### config.mk
export PLATFORM = asap7
export DESIGN_NAME = touch_event_encoder
export DESIGN_NICKNAME = d
export VERILOG_FILES = /design/src/rtl/touch_event_encoder.sv
export SDC_FILE = /design/constraint.sdc
export NUM_CORES = 1
export LEC_CHECK = 0
export BUFFER_PORTS_ARGS = -buffer_cell BUFx2_ASAP7_75t_R
export CORE_ASPECT_RATIO = 1.25
export CORE_MARGIN = 1
export CORE_UTILIZATION = 38
export CORNER = BC
export CTS_BUF_LIST = BUFx4_ASAP7_75t_R BUFx8_ASAP7_75t_R BUFx16f_ASAP7_75t_R
export CTS_CLUSTER_SIZE = 20
export DETAILED_ROUTE_END_ITERATION = 10
export GPL_ROUTABILITY_DRIVEN = 0
export PLACE_DENSITY = 0.53
export SETUP_SLACK_MARGIN = 50.0
export SLEW_MARGIN = 40
export SYNTH_ARGS = -nofsm -noshare
export SYNTH_HDL_FRONTEND = slang
export SYNTH_SLANG_ARGS = --single-unit
### constraint.sdc
# times in ps, capacitances in fF
create_clock -name clk_in -period 612 [get_ports clk_in]
set_input_delay 61.2 -clock clk_in [delete_from_list [all_inputs] [get_ports clk_in]]
set_output_delay 61.2 -clock clk_in [all_outputs]
set_load 1 [all_outputs]
### src/rtl/touch_event_encoder.sv
// touch_event_encoder: per-electrode debounce of the touch controller bitmap,
// conversion of debounced edges into {press, key} events, and a first-word
// fall-through event FIFO drained over a valid/ready handshake.
module touch_event_encoder #(
    parameter int unsigned NUM_CH          = 12,
    parameter int unsigned DEBOUNCE_CYCLES = 500000,
    parameter int unsigned FIFO_DEPTH      = 8
) (
    input  logic                            clk_in,
    input  logic                            rst_in,
    input  logic [NUM_CH-1:0]               touch_status_in,
    input  logic                            touch_valid_in,
    input  logic                            event_ready_in,
    output logic                            event_valid_out,
    output logic [3:0]                      event_key_out,
    output logic                            event_press_out,
    output logic [NUM_CH-1:0]               keys_held_out,
    output logic [$clog2(FIFO_DEPTH):0]     fifo_count_out
);

    localparam int unsigned CW   = $clog2(DEBOUNCE_CYCLES + 1);
    localparam int unsigned PW   = $clog2(FIFO_DEPTH);
    localparam int unsigned CNTW = PW + 1;

    localparam logic [CW-1:0]   CNT_LAST   = CW'(DEBOUNCE_CYCLES - 1);
    localparam logic [CNTW-1:0] FIFO_FULL  = CNTW'(FIFO_DEPTH);

    // Debounce state
    logic [CW-1:0]      cnt [NUM_CH];
    logic [NUM_CH-1:0]  stable;
    logic [NUM_CH-1:0]  pending;
    logic [NUM_CH-1:0]  flip;

    // Encoder pick
    logic               pick_any;
    logic [3:0]         pick_idx;
    logic               pick_press;
    logic [NUM_CH-1:0]  pick_clr;

    // FIFO state
    logic [4:0]         fifo_mem [FIFO_DEPTH];
    logic [PW-1:0]      wr_ptr;
    logic [PW-1:0]      rd_ptr;
    logic [CNTW-1:0]    count;
    logic               fifo_full;
    logic               push;
    logic               pop;

    // Channels whose disagreement has persisted long enough to flip this edge
    always_comb begin
        flip = '0;
        for (int unsigned i = 0; i < NUM_CH; i++) begin
            flip[i] = touch_valid_in && (touch_status_in[i] != stable[i])
                      && (cnt[i] == CNT_LAST);
        end
    end

    // Per-channel disagreement counters
    always_ff @(posedge clk_in or negedge rst_in) begin
        if (!rst_in) begin
            for (int unsigned i = 0; i < NUM_CH; i++) begin
                cnt[i] <= '0;
            end
        end else begin
            for (int unsigned i = 0; i < NUM_CH; i++) begin
                if (!touch_valid_in) begin
                    cnt[i] <= '0;
                end else if (touch_status_in[i] == stable[i]) begin
                    cnt[i] <= '0;
                end else if (cnt[i] == CNT_LAST) begin
                    cnt[i] <= '0;
                end else begin
                    cnt[i] <= cnt[i] + 1'b1;
                end
            end
        end
    end

    // Lowest-index pending channel is the next event to enqueue
    always_comb begin
        pick_any   = 1'b0;
        pick_idx   = '0;
        pick_press = 1'b0;
        for (int unsigned i = 0; i < NUM_CH; i++) begin
            if (!pick_any && pending[i]) begin
                pick_any   = 1'b1;
                pick_idx   = 4'(i);
                pick_press = stable[i];
            end
        end
    end

    // Full is judged on the registered count, so a same-cycle pop frees nothing
    always_comb begin
        fifo_full = (count == FIFO_FULL);
        push      = pick_any && !fifo_full;
        pop       = (count != '0) && event_ready_in;
        pick_clr  = '0;
        if (push) begin
            pick_clr = NUM_CH'(1) << pick_idx;
        end
    end

    // Stable mask and pending mask; clear-then-toggle lets a same-edge flip
    // re-arm the channel and a flip-back cancel an unsent event
    always_ff @(posedge clk_in or negedge rst_in) begin
        if (!rst_in) begin
            stable  <= '0;
            pending <= '0;
        end else begin
            stable  <= stable ^ flip;
            pending <= (pending & ~pick_clr) ^ flip;
        end
    end

    // Event storage; contents are only visible while count is non-zero
    always_ff @(posedge clk_in) begin
        if (push) begin
            fifo_mem[wr_ptr] <= {pick_press, pick_idx};
        end
    end

    // FIFO pointers and occupancy
    always_ff @(posedge clk_in or negedge rst_in) begin
        if (!rst_in) begin
            wr_ptr <= '0;
            rd_ptr <= '0;
            count  <= '0;
        end else begin
            if (push) begin
                wr_ptr <= wr_ptr + 1'b1;
            end
            if (pop) begin
                rd_ptr <= rd_ptr + 1'b1;
            end
            case ({push, pop})
                2'b10:   count <= count + 1'b1;
                2'b01:   count <= count - 1'b1;
                default: count <= count;
            endcase
        end
    end

    // Head outputs are forced to zero while empty so reset clears every output
    always_comb begin
        event_valid_out = (count != '0);
        event_key_out   = '0;
        event_press_out = 1'b0;
        if (event_valid_out) begin
            event_key_out   = fifo_mem[rd_ptr][3:0];
            event_press_out = fifo_mem[rd_ptr][4];
        end
        keys_held_out  = stable;
        fifo_count_out = count;
    end

endmodule

==> flow_metrics.tcl, run 1 <==
set metrics [dict create \
    yosys_register_bits 302 \
    hold_ws_ps 15.3 \
    yosys_warnings 1 \
    final_nets 1782 \
    yosysSeqAreaShare_pct 49.9 \
    layout-area-overhead-vs-synth_pct 11.2 \
    wire_per_inst_um 1.98 \
    end_kind "output pin" \
    cts_buffer_depth 3 \
    clk_latency_ps 69 \
    firstDrtPassIters 4 \
    slew_viol_final 0 \
    start_util_pct 38.6 \
    cp_data_arrival_time_ps 259 \
    synth_area_per_cell_um2 0.150 \
    grt_pass1_wl_mm 6.36 \
    yosysUniqueCellTypes 32 \
    stdcell_count 1976 \
    fin_worst_skew_ps 7.17 \
    relSlewSlack_pct 53.3 \
    num_vias 13800 \
    cp.required_ps 551 \
    drc 0 \
    antenna_cells 0 \
    dieHeight_um 29.1 \
    final_layout_size_suffix_gt1_share_pct 22.8 \
    timing.rr.start "pending[2]$_DFF_PN0_" \
    place_inst 1940 \
    die_area_um2 687 \
    drv_cap 0 \
    drt-total-wl_mm 3.90 \
    rows 99 \
    tns_ps 0 \
    ir_worst_vdd_v 0.00480 \
    grt-ovfl-total 0 \
    ff2ff_setup_slack_ps 322 \
    p_leak_nw 119 \
    drt_iter0_markers 330 \
    regToRegEndpoint "fifo_count_out[2]$_DFFE_PN0P_" \
    port_buffers 37 \
    viasPerCell 7.00 \
    pre_cts_ws_ps 326 \
    tightest_slew_ps 149 \
    cts_made_buffers 19 \
    rsz0062_at_grt "no" \
    cp_max_fo 12 \
    dp_hpwl_mm 2.71 \
    cts_tree "built" \
    post_cts_resized 0 \
    syn-cell-area_um2 223 \
    clock-sinks 302 \
    track_usage_pct 6.82 \
    power_density_nw_per_um2 6590 \
    min_period_ps 320 \
    rr_worst_depth 8 \
    setup_ws_ps 292 \
    critPathMaxStageDelay_ps 64 \
    fin_crit_sh_pct 52.3 \
    path_buf_inv 2 \
    clock.fmax_mhz 3120 \
    netlist_instances 1487 \
    grt_max_degree 99 \
    crit_path_start "rd_ptr[1]$_DFFE_PN0P_" \
    io_pins 38 \
    layout_common_cells "DFFASRHQNx1, TIEHIx1, NAND2x1, AND3x1, INVx1" \
    status "complete, no violations" \
    fp.dieW_um 23.6 \
    finalSetupViolations 0 \
    htreeDepth 1 \
    path_class "reg2out" \
    cp_cell_sequence "INVx1 > OA211x2 > OR3x1 > AND3x1 > BUFx2" \
    critPathSlowestCell "DFFASRHQNx1" \
    cts_root_buf "BUFx8" \
    ant_nets 0 \
    hp-class "in2async" \
    startpoint_type "flip-flop" \
    clk_pin_slew_worst_paths_ps 12 \
    core_area_um2 577 \
    hold_violations 0 \
    grt_pass1_vias 12800 \
    critPathTopFamily "flip-flops" \
]
==> worst max-delay path by stage <==
stage	cells past startpoint	slack, ps	endpoint
detailed placement	8	326	fifo_count_out[2]$_DFFE_PN0P_
CTS	5	286	event_key_out[3]
finish	5	292	event_key_out[3]
floorplan	10	357	fifo_count_out[2]$_DFFE_PN0P_
global placement	5	319	event_key_out[0]
global route	5	279	event_key_out[1]
==> stage by stage <==
stage | area (um2) | power [mW] | utilization, %
4_1_cts | 247 | 1.65 | 42.8
6_report | 247 | 1.63 | 42.9
3_3_place_gp | 239 | 1.06 | 41.4
3_5_place_dp | 240 | 1.06 | 41.5
2_1_floorplan | 234 | 0.989 | -
5_1_grt | 247 | 1.69 | 42.9
==> report_power, final <==
part,switching (mW),internal [mW]
Clock,0.271,0.309
Sequential,0.0721,0.588
Combinational,0.175,0.215
==> kinds of logic (layout without fill, tap and decap cells) <==
family	after synthesis	in the layout	share of synthesized area [%]
AO/OA/AOI/OAI	155	155	7.73
XOR/XNOR	95	95	6.84
adder cells (fa/ha/maj)	1	1	0.0917
buffers and inverters	157	187	3.75
flip-flops	302	302	49.9
other	1	262	0.0196
AND/OR/NAND/NOR	776	776	31.7
==> layout make-up <==
type                    count  area, um2
flip-flops and latches    302        111
tie cells                 262       11.5
inverters                 108       4.72
multi-input cells        1027        103
clock inverters             4      0.627
repair buffers             45       3.89
well taps                 198       5.77
fillers                  2952        330
clock buffers              30       6.78
==> Yosys cell counts <==
master	count	share of area (%)
OR3x1	101	4.0
OR5x1	34	1.8
AND5x1	8	0.42
OAI21x1	57	3.0
AO221x1	1	0.065
OR2x2	75	2.9
NOR2x1	29	1.1
AO21x1	12	0.47
BUFx2	45	1.5
AND2x2	74	2.9
OA21x2	46	2.1
AND3x2	1	0.046
NAND3x1	3	0.22
NAND2x1	195	7.7
DFFHQNx1	40	5.2
TIEHIx1	1	0.020
AOI21x1	1	0.052
OA211x2	33	1.7
DFFASRHQNx1	262	45
AO22x1	1	0.059
XNOR2x2	60	4.3
AO32x1	2	0.10
AND3x1	182	7.2
OR4x1	45	2.1
NOR3x1	2	0.14
BUFx3	4	0.16
INVx1	108	2.1
XOR2x2	35	2.5
AND2x4	1	0.065
FAx1	1	0.092
AO222x2	2	0.16
AND4x1	26	1.2
==> metal layers <==
metal	global-route usage [%]	share of wire [%]	vias to the layer above	routed length (um)
M1	-	-	5364	-
M2	16.2	41	8067	1610
M3	14.8	53	354	2050
M4	0.918	4.4	54	170
M5	1.17	1.9	0	74
M6	0	0	0	0
M7	0	0	-	0
==> state kept, by name (all words and copies together) (netlist names) <==
name and cells:
wr_ptr 3, pending 12, keys_held_out 12, cnt 228, fifo_mem 40, fifo_count_out 4, rd_ptr 3
==> timing repair <==
item,CTS,global route
hold buffers,1,0
setup buffers,0,0
hold endpoints to repair,2,0
Power figures use the tool's default switching activity.
==> run 2: changes to the inputs <==
Settings changed: PLACE_DENSITY 0.53 to 0.55.
Clock period 612 ps to 280 ps, I/O delays scaled along.
==> flow_metrics.tcl, run 2 (synthesis gave the netlist of run 1 again) <==
set metrics [dict create \
    regToRegEndpoint "fifo_count_out[2]$_DFFE_PN0P_" \
    port_buffers 37 \
    cts_buffer_depth 3 \
    fin_crit_sh_pct 91.4 \
    grt_max_degree 55 \
    grt_pass1_vias 13100 \
    final_layout_size_suffix_gt1_share_pct 26.8 \
    drt_iter0_markers 406 \
    rr_worst_depth 8 \
    viasPerCell 6.90 \
    firstDrtPassIters 4 \
    drt-total-wl_mm 3.90 \
    pre_cts_ws_ps 36.1 \
    path_class "reg2out" \
    drv_cap 0 \
    grt_pass1_wl_mm 6.34 \
    cp.required_ps 252 \
    rsz0062_at_grt "yes" \
    setup_ws_ps 24.1 \
    fp.dieW_um 23.6 \
    ant_nets 0 \
    num_vias 14100 \
    critPathMaxStageDelay_ps 42 \
    critPathSlowestCell "DFFASRHQNx1" \
    reg_top3 "cnt: 228 flops, fifo_mem: 40 flops" \
    crit_end "event_key_out[3]" \
    path_buf_inv 2 \
    top_register "cnt" \
    fin_worst_skew_ps 6.92 \
    clk_latency_ps 68 \
    cts_tree "built" \
    ff2ff_setup_slack_ps 46 \
    wl_m3_mm 2.05 \
    cp_cell_sequence "BUFx10 > NAND2x1 > OA211x2 > OR3x1 > AND3x1 > BUFx2" \
    clk_pin_slew_worst_paths_ps 12 \
    die_area_um2 687 \
    end_kind "output pin" \
    p_leak_nw 129 \
    crit_path_start "rd_ptr[0]$_DFFE_PN0P_" \
    wire_per_inst_um 1.91 \
    largest_reg_flops 228 \
    cts_root_buf "BUFx8" \
    cts_made_buffers 19 \
    hold_ws_ps 2.65 \
    status "complete, no violations" \
    wl_m2_mm 1.59 \
    critPathTopFamily "simple AND/OR/NAND/NOR gates" \
    cp_data_arrival_time_ps 228 \
    grt-ovfl-total 0 \
    min_period_ps 256 \
    design_area_um2 254 \
    slew_viol_final 0 \
    placed_cell_area_um2 241 \
    dp_hpwl_mm 2.71 \
    hold_violations 0 \
    core_area_um2 577 \
    clock.fmax_mhz 3910 \
    m4_length_um 186 \
    hp-class "in2async" \
    io_pins 38 \
    htreeDepth 1 \
    startpoint_type "flip-flop" \
    ir_worst_vdd_v 0.0113 \
    layout_common_cells "DFFASRHQNx1, TIEHIx1, NAND2x1, AND3x1, INVx1" \
    dieHeight_um 29.1 \
    power_density_nw_per_um2 14000 \
    tightest_slew_ps 88.0 \
    cp_max_fo 42 \
    antenna_cells 0 \
    timing.rr.start "fifo_count_out[1]$_DFFE_PN0P_" \
    start_util_pct 38.6 \
    drc 0 \
    utilization_pct 44.0 \
    tns_ps 0 \
    clock-sinks 302 \
    finalSetupViolations 0 \
    relSlewSlack_pct 72.5 \
    final_nets 1853 \
    layout-area-overhead-vs-synth_pct 14.2 \
    cp.depth 6 \
    track_usage_pct 6.78 \
    rows 99 \
]
run 2: per-layer routing:
| metal | global-route usage, % | up-vias | part of all wire, % |
|---|---|---|---|
| M1 | - | 5505 | - |
| M2 | 15.7 | 8159 | 41 |
| M3 | 14.9 | 399 | 53 |
| M4 | 1.02 | 58 | 4.8 |
| M5 | 1.21 | 0 | 1.8 |
| M6 | 0 | 0 | 0 |
| M7 | 0 | - | 0 |
run 2: timing repair:
action	CTS	global route
hold endpoints to repair	56	0
setup buffers	20	31
pin swaps	6	3
endpoints found under the setup margin	45	49
gates resized for setup	18	8
hold buffers	4	0
run 2: worst min-delay path by stage:
stage / slack, ps / endpoint / from
final: 3 / cnt[125]$_DFF_PN0_ / rst_in
after global routing: 0.2 / cnt[125]$_DFF_PN0_ / rst_in
after CTS: 0.03 / cnt[98]$_DFF_PN0_ / touch_status_in[6]
after detailed placement: 38 / cnt[125]$_DFF_PN0_ / rst_in
after global placement: 38 / cnt[125]$_DFF_PN0_ / rst_in
after floorplan: 11 / cnt[0]$_DFF_PN0_ / rst_in
run 2: power by group:
group	internal [mW]	leakage (nW)	switching, mW
sequential	1.29	32.4	0.130
clock	0.655	6.63	0.580
combinational	0.497	90.0	0.417
total	2.44	129	1.13
run 2: worst reg2reg max path: stages (launching register included):
cell and delay, ps:
DFFASRHQNx1 52, AND4x1 33, NOR2x1 23, OAI21x1 16, INVx1 14, FAx1 24
OR4x1 18, OA21x2 16, XNOR2x2 20
run 2: layout make-up:
type                    instances  area [um2]
inverters                     108        4.74
fillers                      2940         323
well taps                     198        5.77
clock buffers                  28        6.58
tie cells                     262        11.5
repair buffers                116        10.4
multi-input cells            1027         104
clock inverters                 5       0.554
flip-flops and latches        302         111
run 2: per-stage QoR:
| step | power [mW] | instances |
|---|---|---|
| after global placement | 2.31 | 1956 |
| after global routing | 3.69 | 2046 |
| after floorplan | 2.16 | 1748 |
| final | 3.56 | 2046 |
| after CTS | 3.58 | 2013 |
| after detailed placement | 2.31 | 1956 |
==> run 3: changes to the inputs <==
Settings changed: BUFFER_PORTS_ARGS -buffer_cell BUFx2_ASAP7_75t_R to -buffer_cell BUFx3_ASAP7_75t_R, CAP_MARGIN from default to 20.
==> flow_metrics.tcl, run 3 (synthesis gave the netlist of run 1 again) <==
set metrics [dict create \
    timing.rr.start "fifo_count_out[0]$_DFFE_PN0P_" \
    cts_made_buffers 19 \
    drv_cap 0 \
    cts_buffer_depth 3 \
    dieHeight_um 29.1 \
    cp_max_fo 5 \
    grt_pass1_wl_mm 6.42 \
    layout-area-overhead-vs-synth_pct 14.4 \
    utilization_pct 44.1 \
    startpoint_type "flip-flop" \
    hp-class "in2async" \
    clock-sinks 302 \
    min_period_ps 254 \
    fp.dieW_um 23.6 \
    cp.required_ps 252 \
    fin_crit_sh_pct 90.8 \
    drt_iter0_markers 293 \
    placed_cell_area_um2 242 \
    hold_violations 0 \
    rsz0062_at_grt "yes" \
    pre_cts_ws_ps 35.7 \
    final_nets 1845 \
    reg_top3 "cnt: 228 flops, fifo_mem: 40 flops" \
    setup_ws_ps 25.8 \
    core_area_um2 577 \
    p_total_mw 3.64 \
    wire_per_inst_um 1.96 \
    port_buffers 37 \
    clk_pin_slew_worst_paths_ps 14 \
    path_class "reg2out" \
    slew_viol_final 0 \
    track_usage_pct 6.87 \
    crit_path_start "rd_ptr[0]$_DFFE_PN0P_" \
    layout_common_cells "DFFASRHQNx1, TIEHIx1, NAND2x1, AND3x1, INVx1" \
    num_vias 14400 \
    fin_worst_skew_ps 6.75 \
    die_area_um2 687 \
    final_layout_size_suffix_gt1_share_pct 26.3 \
    io_pins 38 \
    end_kind "output pin" \
    htreeDepth 1 \
    grt_max_degree 51 \
    dp_hpwl_mm 2.70 \
    cts_tree "built" \
    design_area_um2 255 \
    ir_worst_vdd_v 0.0149 \
    top_register "cnt" \
    clk_latency_ps 68 \
    relSlewSlack_pct 70.1 \
    drc 0 \
    cts_root_buf "BUFx8" \
    rows 99 \
    tns_ps 0 \
    clock.fmax_mhz 3930 \
    power_density_nw_per_um2 14300 \
    tightest_slew_ps 95.8 \
    antenna_cells 0 \
    viasPerCell 7.04 \
    firstDrtPassIters 4 \
    grt-ovfl-total 0 \
    status "complete, no violations" \
    start_util_pct 38.6 \
    drt-total-wl_mm 3.99 \
    p_leak_nw 129 \
    grt_pass1_vias 13100 \
    cp_data_arrival_time_ps 226 \
    finalSetupViolations 0 \
    largest_reg_flops 228 \
    ant_nets 0 \
]
## run 3: cell types whose count changed in the layout (fill, tap and decap cells not counted), sizes merged
cell / change
BUF: -8
## run 3: worst paths after layout
kind / cells after the start / slack [ps] / endpoint
worst max-delay path: 7 / 26 / event_press_out
worst min-delay path: 4 / 3 / keys_held_out[8]$_DFF_PN0_
max in group asynchronous: 7 / 184 / cnt[198]$_DFF_PN0_
min in group clk_in: 4 / 4 / cnt[175]$_DFF_PN0_
worst max register to register: 8 / 51 / fifo_count_out[2]$_DFFE_PN0P_
worst min register to register: 1 / 45 / cnt[0]$_DFF_PN0_
## run 3: cell type report
class | count | area [um2]
multi-input cells | 1027 | 104
clock buffers | 28 | 6.58
clock inverters | 5 | 0.539
inverters | 108 | 4.74
fillers | 2836 | 323
repair buffers | 108 | 10.8
flip-flops and latches | 302 | 111
tie cells | 262 | 11.5
well taps | 198 | 5.77
## run 3: repair_timing
action	in CTS	in global routing
setup buffers	20	17
pin swaps	5	13
endpoints found under the hold margin	57	1
gates resized for setup	18	17
cloned	0	4
hold buffers	6	1
setup endpoints to repair	39	24
## run 3: power by group
| part | internal [mW] | total [mW] | leakage [nW] | switching, mW |
|---|---|---|---|---|
| combinational | 0.553 | 0.988 | 90.4 | 0.435 |
| clock | 0.654 | 1.23 | 6.61 | 0.578 |
| sequential | 1.29 | 1.42 | 32.4 | 0.132 |
| total | 2.49 | 3.64 | 129 | 1.15 |
## run 3: routing by layer
layer  share of wire, %  wire, um  vias up  track usage [%]
M7                    0         0        -                0
M6                    0         0        0                0
M5                  1.8        72        0             1.20
M4                  4.7       188       52            0.951
M3                   53      2130      441             15.2
M2                   40      1600     8374             15.9
M1                    -         -     5489                -
## run 3: per-stage QoR
stage | std cells | hold slack [ps]
after global routing | 2038 | 0.00299
after global placement | 1955 | 39.4
final | 2038 | 2.51
after floorplan | 1748 | 11.1
after CTS | 2014 | 0.0508
after detailed placement | 1955 | 39.2
## run 3: worst max-delay path, stage by stage (launching register included)
cell and delay, ps:
DFFASRHQNx1 42, BUFx6f 18, BUFx6f 17, NAND2x1 6
OA211x2 25, OR3x1 23, AND3x1 14, BUFx3 13
